**src/rtl/fib_pkg.sv**
```systemverilog
// Shared types and helpers for the Fibonacci request scheduler.
package fib_pkg;

    localparam int unsigned FIB_WIDTH = 8;

    typedef enum logic [1:0] {
        IDLE  = 2'd0,
        ISSUE = 2'd1,
        WAIT  = 2'd2,
        HOLD  = 2'd3
    } fib_sched_state_t;

    typedef struct packed {
        logic [FIB_WIDTH-1:0] n;
    } fib_req_t;

    typedef struct packed {
        logic [FIB_WIDTH-1:0] n;
        logic [FIB_WIDTH-1:0] fib;
        logic                 ovf;
    } fib_rsp_t;

    // Largest n whose F(n) still fits in 'width' bits.
    function automatic int unsigned fib_nmax(input int unsigned width);
        logic [127:0] a;
        logic [127:0] b;
        logic [127:0] t;
        logic [127:0] lim;
        int unsigned  n;
        lim = 128'd1 << width;
        a   = '0;
        b   = 128'd1;
        n   = 0;
        while (b < lim) begin
            t = a + b;
            a = b;
            b = t;
            n = n + 1;
        end
        return n;
    endfunction

endpackage

```
**src/rtl/fib_req_fifo.sv**
```systemverilog
// Request FIFO (DEPTH x WIDTH) with registered full/empty flags and
// simultaneous push/pop.
module fib_req_fifo
    import fib_pkg::*;
#(
    parameter int unsigned WIDTH = FIB_WIDTH,
    parameter int unsigned DEPTH = 4
) (
    input  logic             clk,
    input  logic             rst,
    input  logic             push,
    input  logic [WIDTH-1:0] din,
    input  logic             pop,
    output logic [WIDTH-1:0] dout,
    output logic             empty,
    output logic             full
);

    localparam int unsigned PTR_W = $clog2(DEPTH);
    localparam int unsigned CNT_W = PTR_W + 1;

    logic [WIDTH-1:0] mem [DEPTH];
    logic [PTR_W-1:0] wr_ptr;
    logic [PTR_W-1:0] rd_ptr;
    logic [CNT_W-1:0] count;
    logic [CNT_W-1:0] count_d;

    assign dout = mem[rd_ptr];

    always_comb begin
        count_d = CNT_W'(count + CNT_W'(push) - CNT_W'(pop));
    end

    // Held full during reset so no push can be accepted then.
    always_ff @(posedge clk) begin
        if (rst) begin
            wr_ptr <= '0;
            rd_ptr <= '0;
            count  <= '0;
            empty  <= 1'b1;
            full   <= 1'b1;
        end else begin
            if (push) wr_ptr <= PTR_W'(wr_ptr + 1'b1);
            if (pop)  rd_ptr <= PTR_W'(rd_ptr + 1'b1);
            count <= count_d;
            empty <= (count_d == '0);
            full  <= (count_d == CNT_W'(DEPTH));
        end
    end

    always_ff @(posedge clk) begin
        if (push) mem[wr_ptr] <= din;
    end

endmodule

```
**src/rtl/fib_req_sched.sv**
```systemverilog
// Fibonacci request scheduler: queues index requests, runs them one at a time
// through fibonacci_gen, returns results. FIB_SCHED_OVF_CHECK_EN enables saturation.
module fib_req_sched
    import fib_pkg::*;
#(
    parameter int unsigned WIDTH       = FIB_WIDTH,
    parameter int unsigned DEPTH       = 4,
    parameter int unsigned GEN_LATENCY = 2
) (
    input  logic             clk,
    input  logic             rst,
    input  logic             req_valid,
    output logic             req_ready,
    input  logic [WIDTH-1:0] req_n,
    output logic             gen_start,
    output logic [WIDTH-1:0] gen_n,
    input  logic [WIDTH-1:0] gen_fib,
    output logic             rsp_valid,
    input  logic             rsp_ready,
    output logic [WIDTH-1:0] rsp_n,
    output logic [WIDTH-1:0] rsp_fib,
    output logic             rsp_ovf
);

    localparam int unsigned CNT_W = (GEN_LATENCY > 1) ? $clog2(GEN_LATENCY) : 1;

    fib_sched_state_t state;
    fib_sched_state_t state_d;
    logic [CNT_W-1:0] cnt;
    logic [CNT_W-1:0] cnt_d;
    logic             push;
    logic             pop;
    logic             fifo_empty;
    logic             fifo_full;
    logic [WIDTH-1:0] head;
    logic             head_ovf;
    logic             gen_start_d;
    logic [WIDTH-1:0] gen_n_d;
    logic             rsp_valid_d;
    logic [WIDTH-1:0] rsp_n_d;
    logic [WIDTH-1:0] rsp_fib_d;
    logic             rsp_ovf_d;

    assign req_ready = !fifo_full;
    assign push      = req_valid && req_ready;

    fib_req_fifo #(
        .WIDTH (WIDTH),
        .DEPTH (DEPTH)
    ) u_fifo (
        .clk   (clk),
        .rst   (rst),
        .push  (push),
        .din   (req_n),
        .pop   (pop),
        .dout  (head),
        .empty (fifo_empty),
        .full  (fifo_full)
    );

`ifdef FIB_SCHED_OVF_CHECK_EN
    localparam int unsigned NMAX = fib_nmax(WIDTH);
    assign head_ovf = (32'(head) > NMAX);
`else
    assign head_ovf = 1'b0;
`endif

    always_ff @(posedge clk) begin
        if (rst) state <= IDLE;
        else     state <= state_d;
    end

    always_comb begin
        state_d = state;
        pop     = 1'b0;
        case (state)
            IDLE: begin
                if (!fifo_empty) begin
                    pop     = 1'b1;
                    state_d = head_ovf ? HOLD : ISSUE;
                end
            end
            ISSUE: state_d = WAIT;
            WAIT:  if (cnt == '0) state_d = HOLD;
            HOLD:  if (rsp_ready) state_d = IDLE;
            default: state_d = IDLE;
        endcase
    end

    // Next values of the registered outputs and the latency counter.
    always_comb begin
        gen_start_d = 1'b0;
        gen_n_d     = gen_n;
        rsp_n_d     = rsp_n;
        rsp_fib_d   = rsp_fib;
        rsp_ovf_d   = rsp_ovf;
        cnt_d       = cnt;
        rsp_valid_d = (state_d == HOLD);
        case (state)
            IDLE: begin
                if (pop) begin
                    gen_n_d     = head;
                    rsp_n_d     = head;
                    rsp_ovf_d   = head_ovf;
                    gen_start_d = !head_ovf;
                    if (head_ovf) rsp_fib_d = '1;
                end
            end
            ISSUE: cnt_d = CNT_W'(GEN_LATENCY - 1);
            WAIT: begin
                if (cnt == '0) rsp_fib_d = gen_fib;
                else           cnt_d     = CNT_W'(cnt - 1'b1);
            end
            default: ;
        endcase
    end

    always_ff @(posedge clk) begin
        if (rst) begin
            gen_start <= 1'b0;
            gen_n     <= '0;
            rsp_valid <= 1'b0;
            rsp_n     <= '0;
            rsp_fib   <= '0;
            rsp_ovf   <= 1'b0;
            cnt       <= '0;
        end else begin
            gen_start <= gen_start_d;
            gen_n     <= gen_n_d;
            rsp_valid <= rsp_valid_d;
            rsp_n     <= rsp_n_d;
            rsp_fib   <= rsp_fib_d;
            rsp_ovf   <= rsp_ovf_d;
            cnt       <= cnt_d;
        end
    end

endmodule

```
**config.mk**
```make
export PLATFORM = asap7
export DESIGN_NAME = fib_req_sched
export DESIGN_NICKNAME = d
export VERILOG_FILES = /design/src/rtl/fib_pkg.sv /design/src/rtl/fib_req_fifo.sv /design/src/rtl/fib_req_sched.sv
export SDC_FILE = /design/constraint.sdc
export NUM_CORES = 1
export LEC_CHECK = 0
export BUFFER_PORTS_ARGS = -buffer_cell BUFx2_ASAP7_75t_R
export CORE_ASPECT_RATIO = 1.1
export CORE_MARGIN = 1.5
export CORE_UTILIZATION = 57
export CORNER = WC
export DETAILED_ROUTE_END_ITERATION = 6
export GPL_TIMING_DRIVEN = 0
export PLACE_DENSITY = 0.78
export SLEW_MARGIN = 30
export SYNTH_ARGS = -nofsm -noshare
export SYNTH_HDL_FRONTEND = slang
export SYNTH_SLANG_ARGS = --single-unit
```
**constraint.sdc**
```tcl
# times in ps, capacitances in fF
create_clock -name clk -period 540 [get_ports clk]
set_clock_uncertainty 5 [all_clocks]
set_input_delay 81 -clock clk [delete_from_list [all_inputs] [get_ports clk]]
set_output_delay 81 -clock clk [all_outputs]
set_load 1 [all_outputs]
```
==> flow_summary.json, run 1 <==
{
  "crit_required_ps": 614,
  "numCtsBuffers": 9,
  "wl_m3_um": 326,
  "core_area_um2": 69.98,
  "final_nets": 396,
  "dr.pass1.iters": 2,
  "hold_path_class": "in -> reg",
  "cts_resized": 0,
  "cts_hold_buf": 0,
  "dp_hpwl_um": 518.1,
  "dp_cells": 428,
  "initial_core_util_pct": 59.19,
  "grt_use_total_pct": 6.725,
  "via_count": 2626,
  "reg2reg_setup_slack_ps": 28,
  "drive_gt1_share_pct": 44.21,
  "numClockSinks": 62,
  "syn_nets": 340,
  "final_cell_mix": "BUFx2 (73), DFFHQNx1 (62), INVx1 (44), NAND2x1 (43), OA211x2 (33)",
  "critPathMaxFanout": 9,
  "wl_m4_um": 60,
  "route.detailed.drc": 0,
  "crit_type": "reg -> reg",
  "vias_per_cell": 5.914,
  "netlist_area_um2": 41.42,
  "routed_wl_um": 705,
  "htreeDepth": 3,
  "avgSynthCellArea_um2": 0.1298,
  "final_cells": 444,
  "worst_pin_slew_ps": 121.3,
  "worst_setup_path_end_kind": "flop",
  "maxSlewHeadroom_pct": 62.10,
  "clk_pin_slew_ps": 50,
  "grt_max_degree": 11,
  "rsz0062_at_grt": "no",
  "cp-start-kind": "flop",
  "cts.path.max_buffers": 2,
  "outcome": "finished, final reports clean",
  "ant_nets": 0,
  "wire_per_inst_um": 1.588,
  "n_fill_cell": 388,
  "cap_violations": 0,
  "slew_violations": 0,
  "arrival_ps": 586,
  "min_period_over_period_pct": 94.74,
  "yosysSeqAreaShare_pct": 43.65,
  "fin_tns_setup_ps": 0,
  "clock-root-buffer": "BUFx2",
  "hold_viol_final": 0,
  "num_antenna_cells": 0,
  "port_buffers": 45,
  "ios": 48,
  "drt_iter0_drc": 26,
  "die_x_um": 11.13,
  "netlist_instances": 319,
  "m2Wirelength_um": 293,
  "cts_setup_buffers": 0,
  "first_global_vias": 2506,
  "ir_drop_mv": 2.319,
  "grt_pass1_wl_um": 1132,
  "fmax_mhz": 1955,
  "final_common_cell": "BUFx2",
  "ys_seq_elements": 62,
  "p_leak_nw": 627.4,
  "overflow": 0,
  "power_uw": 533.8,
  "area_delta_synth_final_pct": 16.40,
  "p_per_area_nw_per_um2": 11070,
  "cts_tree": "done",
  "finalSetupViolCount": 0,
  "rows": 32,
  "clock_latency_ps": 93,
  "gp_congestion": 0.5052,
  "yosysWarnings": 1,
  "die_area_um2": 132.9,
  "die_y_um": 11.94,
  "fin_crit_ps": 511.6,
  "yosysUniqueCellTypes": 23
}
-- layout make-up --
cell class	count	area, um2	area share, %
tie cells	1	0.04374	0.09072
plain buffers	45	4.636	9.616
clock buffers	15	1.575	3.266
repair buffers	45	3.281	6.804
flip-flops and latches	62	18.08	37.50
clock inverters	1	0.07290	0.1512
well taps	64	1.866	3.871
multi-input cells	167	16.74	34.71
inverters	44	1.925	3.992
-- cell usage after synthesis (all sizes together) --
library cell  instances  area, um2
DFFHQN               62      18.08
BUF                  45      4.636
INV                  44      1.925
NAND2                43      3.762
OA211                33      3.849
NOR2                 21      1.837
AO21                 18      1.575
OA21                 17      1.735
OR3                  14      1.225
XOR2                  5     0.8019
AND2                  4     0.3499
AND3                  3     0.2624
OAI21                 3     0.3499
AND4                  2     0.2041
FA                    1     0.2041
MAJ                   1     0.1312
NAND3                 1     0.2916
TIELO                 1    0.04374
XNOR2                 1     0.1604
-- sequential cells by signal (all words and copies together), names as in the netlist --
register	count
cnt	1
gen_start	1
rsp_fib	8
rsp_n	8
rsp_valid	1
state	2
u_fifo.count	3
u_fifo.empty	1
u_fifo.full	1
u_fifo.mem	32
u_fifo.rd_ptr	2
u_fifo.wr_ptr	2
-- worst paths after layout --
| kind | start | end | cells after the start |
|---|---|---|---|
| min reg2reg | u_fifo.mem[1][3] | u_fifo.mem[1][3] | 2 |
| max | state[1] | u_fifo.full | 8 |
| max reg2reg | state[1] | u_fifo.full | 8 |
| min | rst | state[0] | 2 |
-- per-stage QoR --
step | instance area (um2) | hold WS [ps] | worst slack [ps] | utilization [%]
floorplan | 41.42 | 88.73 | 64.60 | -
global placement | 46.57 | 92.40 | 33.15 | 66.54
detailed placement | 46.57 | 92.16 | 30.56 | 66.54
CTS | 48.22 | 7.857 | 27.95 | 68.90
global route | 48.22 | 3.387 | 8.618 | 68.90
finish | 48.22 | 10.96 | 28.39 | 68.90
-- worst max-delay path, cell delays in order (launching register included) --
cell,delay [ps]
DFFHQNx1,124
NAND3x2,63
INVx1,58
NAND2x1,42
FAx1,39
XOR2x2,58
XNOR2x2,60
NOR2x1,17
AO21x1,29
-- report_power, final --
part | total (mW) | switching, mW | leakage [nW] | internal [mW]
Combinational | 0.243 | 0.0956 | 414 | 0.147
Sequential | 0.215 | 0.0301 | 186 | 0.185
Clock | 0.0753 | 0.0369 | 27.0 | 0.0384
Total | 0.534 | 0.163 | 627 | 0.371
-- per-layer routing --
| metal | vias up | share of wire [%] | global-route usage (%) |
|---|---|---|---|
| M1 | 1105 | - | - |
| M2 | 1373 | 42 | 14.36 |
| M3 | 124 | 46 | 13.44 |
| M4 | 24 | 8.5 | 2.449 |
| M5 | 0 | 3.4 | 2.543 |
| M6 | 0 | 0 | 0 |
| M7 | - | 0 | 0 |
-- cell families after synthesis --
logic type | count (synthesis) | synth area share [%]
simple gates | 88 | 19.15
compound gates | 71 | 18.13
flops | 62 | 43.65
xor+xnor | 6 | 2.323
other cells | 1 | 0.1056
fa+ha+maj | 2 | 0.8096
buf+inv | 89 | 15.84
(Power assumes the default switching activity.)
==> inputs of run 2 (changes only) <==
CORE_UTILIZATION = 58   (was 57)
PLACE_DENSITY = 0.79   (was 0.78)
SYNTH_HIERARCHICAL = 1   (was default)
SYNTH_MINIMUM_KEEP_SIZE = 0   (was default)
==> flow_summary.json, run 2 <==
{
  "wire_per_inst_um": 1.567,
  "final_nets": 428,
  "rr_startpoint": "state[1]",
  "routed_wl_um": 749,
  "ys_seq_elements": 64,
  "multi_input_area_um2": 18.39,
  "netlist_area_um2": 43.93,
  "crit_required_ps": 609,
  "die_area_um2": 137.0,
  "fin_crit_ps": 520.8,
  "largest_register_ffs": 32,
  "worstHoldStart": "req_n[3]",
  "netlist_instances": 344,
  "worst_pin_slew_ps": 105.3,
  "area_delta_synth_final_pct": 16.59,
  "yosysUniqueCellTypes": 29,
  "numClockSinks": 64,
  "ant_nets": 0,
  "ys_top_cells_by_count": "DFFHQNx1 (64), INVx1 (54), OA211x2 (25), OA21x2 (25), OR3x1 (25)",
  "die_y_um": 12.13,
  "ios": 48,
  "clock-root-buffer": "BUFx2",
  "worst_setup_path_end_kind": "flop",
  "cts_resized": 0,
  "port_buffers": 46,
  "first_global_vias": 2759,
  "core_area_um2": 73.61,
  "clk_pin_slew_ps": 49,
  "ir_drop_mv": 2.325,
  "maxSlewHeadroom_pct": 67.10,
  "initial_core_util_pct": 59.68,
  "rows": 33,
  "die_x_um": 11.30,
  "wl_m4_um": 62,
  "synth_top_area_cell": "DFFHQNx1",
  "cpMostUsedCell": "XNOR2x2",
  "drt_iter0_drc": 39,
  "gp_congestion": 0.5079,
  "p_per_area_nw_per_um2": 10830,
  "min_path_cells": 2,
  "num_antenna_cells": 0,
  "outcome": "finished, final reports clean",
  "cp-start-kind": "flop",
  "slowest_stage": "DFFHQNx1",
  "dp_hpwl_um": 556,
  "avgSynthCellArea_um2": 0.1277,
  "yosysWarnings": 33,
  "min_period_over_period_pct": 96.44,
  "syn_nets": 365,
  "dr.pass1.iters": 2,
  "finalSetupViolCount": 0,
  "synth_top_area_share_pct": 42.48,
  "drive_gt1_share_pct": 45.63,
  "m2Wirelength_um": 311,
  "crit_type": "reg -> reg",
  "max_stage_delay_ps": 115,
  "whs_endpoint": "u_fifo/mem[0][3]",
  "timing.rr.end": "u_fifo/empty",
  "n_fill_cell": 410,
  "slew_violations": 0,
  "grt_pass1_wl_um": 1238,
  "routed.top_layer": "M5",
  "cts_tree": "done",
  "p_leak_nw": 667.3,
  "cts.path.max_buffers": 2,
  "synth_top_flop_cell": "DFFHQNx1",
  "ff2ff_path_depth": 9,
  "worstPathCellList": "NAND2x2 > NOR2x2 > BUFx6f > XNOR2x2 > AND2x2 > FAx1 > XNOR2x2 > XOR2x2 > AO31x2",
  "grt_max_degree": 14,
  "power_uw": 554.9,
  "vias_per_cell": 6.347,
  "synthTopCellsByArea": "DFFHQNx1 (42%), OA211x2 (6.6%), OA21x2 (5.8%), INVx1 (5.4%), OR3x1 (5.0%)",
  "clock_latency_ps": 95,
  "route.detailed.drc": 0,
  "reg2reg_setup_slack_ps": 19,
  "overflow": 0,
  "yosysMostFrequentCell": "DFFHQNx1",
  "fmax_mhz": 1920,
  "postSynth.asyncResetShare_pct": 0,
  "htreeDepth": 3,
  "grt_use_total_pct": 6.986,
  "hold_ws_ps": 15.52,
  "hold_viol_final": 0,
  "ff_latch_area_um2": 18.66,
  "critPathMaxFanout": 13,
  "yosysSeqAreaShare_pct": 42.48,
  "fin_tns_setup_ps": 0,
  "wl_m3_um": 341,
  "final_common_cell": "BUFx2",
  "rsz0062_at_grt": "no",
  "final_cell_mix": "BUFx2 (84), DFFHQNx1 (64), INVx1 (54)",
  "via_count": 3034,
  "reg.largest.list": "u_fifo/mem x32, rsp_fib x8, rsp_n x8",
  "cap_violations": 0,
  "numCtsBuffers": 9,
  "regMostFlops": "u_fifo/mem",
  "hold_path_class": "in -> reg",
  "arrival_ps": 589
}
[run 2: changes by cell type after synthesis, sizes merged, moves of 6 or more]
| cell | change |
|---|---|
| OA211 | -8 |
| OR3 | +11 |
| AO21 | +7 |
| OR4 | +9 |
| NAND2 | -22 |
| OA21 | +8 |
| AND4 | +6 |
| NOR2 | -7 |
| INV | +11 |
[run 2: routing by layer]
metal	GRT usage (%)	vias to the layer above
M5	3.371	0
M7	0	-
M6	0	0
M4	2.201	34
M2	16.12	1583
M1	-	1230
M3	12.73	187
[run 2: metrics by stage]
step / area, um2 / util [%] / setup WS [ps] / std cells
5_1_grt: 51.22 / 69.58 / 3.299 / 478
3_3_place_gp: 49.21 / 66.84 / 7.235 / 456
6_report: 51.22 / 69.58 / 19.24 / 478
2_1_floorplan: 43.93 / - / 34.26 / 344
3_5_place_dp: 49.21 / 66.84 / 9.843 / 456
4_1_cts: 50.93 / 69.18 / 1.395 / 474
[run 2: what timing repair did]
item	4_1_cts	5_1_grt
hold buffers	0	0
setup endpoints to repair	1	3
setup buffers	2	4
pin swaps	1	1
[run 2: worst max-delay path by stage]
stage | cells past startpoint | slack, ps | start | to
final | 9 | 19 | state[1] | u_fifo/empty
after global routing | 9 | 3 | state[1] | u_fifo/empty
after CTS | 9 | 1 | state[1] | u_fifo/empty
after detailed placement | 7 | 10 | state[1] | u_fifo/full
after global placement | 7 | 7 | state[1] | u_fifo/full
after floorplan | 9 | 34 | state[0] | u_fifo/empty
[run 2: worst max-delay path, delay by kind of cell (launching register included)]
family / cells / cell delay [ps]
adders and majority gates: 1 / 35
and+or+nand+nor: 3 / 94
buffers and inverters: 1 / 37
DFF: 1 / 115
xor gates and xnor gates: 3 / 180
AOI/OAI and AO/OA: 1 / 31
[run 2: area by class of cell]
type                            count  share of cell area [%]
Multi-Input combinational cell    180                   35.90
Inverter                           55                   4.725
Clock inverter                      1                  0.1423
Tap cell                           66                   3.757
Buffer                             44                   8.625
Tie cell                            1                 0.08540
Clock buffer                       15                   2.904
Sequential cell                    64                   36.44
Timing Repair Buffer               52                   7.430
[run 2: logic make-up after synthesis]
group,synth area share (%)
adders and majority gates,0.7634
and+or+nand+nor,19.02
DFF,42.48
buffers and inverters,15.57
other,0.09957
xor gates and xnor gates,2.191
AOI/OAI and AO/OA,19.88
[run 2: power breakdown]
group | leakage, nW | switching, mW | internal, mW
Combinational | 463 | 0.111 | 0.157
Sequential | 179 | 0.0231 | 0.189
Clock | 25.1 | 0.0379 | 0.0360
Total | 667 | 0.172 | 0.382
==> inputs of run 3 (changes only) <==
CELL_PAD_IN_SITES_DETAIL_PLACEMENT = 1   (was default)
CELL_PAD_IN_SITES_GLOBAL_PLACEMENT = 2   (was default)
CORE_UTILIZATION = 37   (was 58)
PLACE_DENSITY = 0.77   (was 0.79)
==> flow_summary.json, run 3 (synthesis results as in run 2) <==
{
  "hold_viol_final": 0,
  "clock-root-buffer": "BUFx4",
  "drt_iter0_drc": 48,
  "dr.pass1.iters": 2,
  "worstHoldStart": "req_n[4]",
  "critPathMaxFanout": 13,
  "final_cell_mix": "BUFx2 (71), DFFHQNx1 (64), INVx1 (54)",
  "reg.largest.list": "u_fifo/mem x32, rsp_fib x8, rsp_n x8",
  "wire_per_inst_um": 1.722,
  "p_per_area_nw_per_um2": 10970,
  "cts_tree": "done",
  "reg2reg_setup_slack_ps": 27,
  "hold_path_class": "in -> reg",
  "finalSetupViolCount": 0,
  "numCtsBuffers": 9,
  "port_buffers": 46,
  "first_global_vias": 2834,
  "overflow": 0,
  "final_nets": 426,
  "crit_family": "XOR/XNOR gates",
  "die_area_um2": 193.2,
  "ir_drop_mv": 3.890,
  "rsz0062_at_grt": "no",
  "wl_m3_um": 375,
  "die_x_um": 13.39,
  "power_switching_uw": 172.6,
  "power_uw": 569.8,
  "num_antenna_cells": 0,
  "worst_setup_path_end_kind": "flop",
  "wl_m4_um": 44,
  "fmax_mhz": 1950,
  "clock_latency_ps": 90,
  "ios": 48,
  "cp-start-kind": "flop",
  "dp_hpwl_um": 642.4,
  "p_comb_share_pct": 47.0,
  "worstPathCellList": "NAND2x2 > NOR2x2 > BUFx6f > XNOR2x2 > AND2x2 > FAx1 > XNOR2x2 > XOR2x2 > AO31x2",
  "pre_cts_slack_ps": 0.9697,
  "cts_hold_buf": 0,
  "regMostFlops": "u_fifo/mem",
  "cts_resized": 0,
  "maxSlewHeadroom_pct": 64.44,
  "htreeDepth": 3,
  "via_count": 2929,
  "ff2ff_path_depth": 9,
  "n_fill_cell": 763,
  "drive_gt1_share_pct": 45.37,
  "fin_tns_setup_ps": 0,
  "sw_frac_of_total_pct": 30.29,
  "crit_type": "reg -> reg",
  "timing.rr.end": "u_fifo/empty",
  "slew_violations": 0,
  "cap_violations": 0,
  "min_path_cells": 2,
  "final_common_cell": "BUFx2",
  "fin_crit_ps": 512.8,
  "outcome": "finished, final reports clean",
  "worst-path-buf-inv": 1,
  "p_seq_share_pct": 37.4,
  "largest_register_ffs": 32,
  "setup_ws_ps": 27.18,
  "die_y_um": 14.43,
  "initial_core_util_pct": 38.28,
  "vias_per_cell": 5.953,
  "rr_startpoint": "state[0]",
  "whs_endpoint": "u_fifo/mem[0][4]",
  "core_area_um2": 114.8,
  "worst_pin_slew_ps": 113.8,
  "rows": 41,
  "max_stage_delay_ps": 103,
  "arrival_ps": 579,
  "gp_congestion": 0.4930,
  "clkPwrFrac_pct": 15.6,
  "cts.path.max_buffers": 2,
  "grt_pass1_wl_um": 1381,
  "numClockSinks": 64,
  "p_leak_nw": 674.0,
  "clk_pin_slew_ps": 32,
  "routed_wl_um": 847,
  "min_period_over_period_pct": 94.97,
  "grt_use_total_pct": 5.546,
  "area_delta_synth_final_pct": 18.22,
  "p_int_uw": 396.6,
  "ant_nets": 0,
  "crit_required_ps": 606,
  "grt_max_degree": 14,
  "cpMostUsedCell": "XNOR2x2",
  "m2Wirelength_um": 396,
  "slowest_stage": "DFFHQNx1",
  "route.detailed.drc": 0
}
==> run 3: repair_timing <==
| action | 4_1_cts | 5_1_grt |
|---|---|---|
| setup endpoints to repair | 2 | 3 |
| setup buffers | 2 | 2 |
| pin swaps | 1 | 0 |
==> run 3: power by group through the flow <==
stage / clock network [mW] / registers [mW] / logic [mW]
after floorplan: 0 / 0.216 / 0.221
after global placement: 0 / 0.219 / 0.261
after detailed placement: 0 / 0.219 / 0.264
after CTS: 0.0912 / 0.215 / 0.269
after global routing: 0.0948 / 0.216 / 0.285
final: 0.0888 / 0.213 / 0.268
==> run 3: worst max-delay path by stage <==
stage,cells past startpoint,start,to,slack (ps)
4_1_cts,9,state[0],u_fifo/empty,3
3_5_place_dp,7,state[0],u_fifo/full,1
5_1_grt,9,state[0],u_fifo/full,6
3_3_place_gp,7,state[0],u_fifo/full,3
2_1_floorplan,9,state[0],u_fifo/empty,34
6_report,9,state[0],u_fifo/empty,27
==> run 3: worst register-to-register path: stages (launching register included) <==
cell	delay, ps
DFFHQNx1	103
NAND2x2	52
NOR2x2	28
BUFx6f	38
XNOR2x2	49
AND2x2	35
FAx1	36
XNOR2x2	68
XOR2x2	52
AO31x2	30
==> run 3: routing by layer <==
metal	part of all wire [%]	global-route usage, %
M2	47	13.01
M3	44	10.08
M4	5.2	1.816
M5	3.5	2.350
M6	0	0
M7	0	0
==> run 3: cell type report <==
type / instances / area (um2) / area share (%)
plain buffers: 44 / 4.418 / 8.506
clock buffers: 16 / 1.954 / 3.762
inverters: 55 / 2.420 / 4.660
multi-input cells: 180 / 18.39 / 35.40
flip-flops and latches: 64 / 18.66 / 35.93
well taps: 82 / 2.391 / 4.604
tie cells: 1 / 0.04374 / 0.08422
repair buffers: 50 / 3.660 / 7.047
==> run 3: stage by stage <==
step,util (%),hold slack (ps),instances,cell area (um2)
after floorplan,-,88.72,344,43.93
after global placement,43.28,94.55,472,49.67
after detailed placement,43.28,95.50,472,49.67
after CTS,45.12,21.10,490,51.79
after global routing,45.25,18.19,492,51.93
final,45.25,25.45,492,51.93
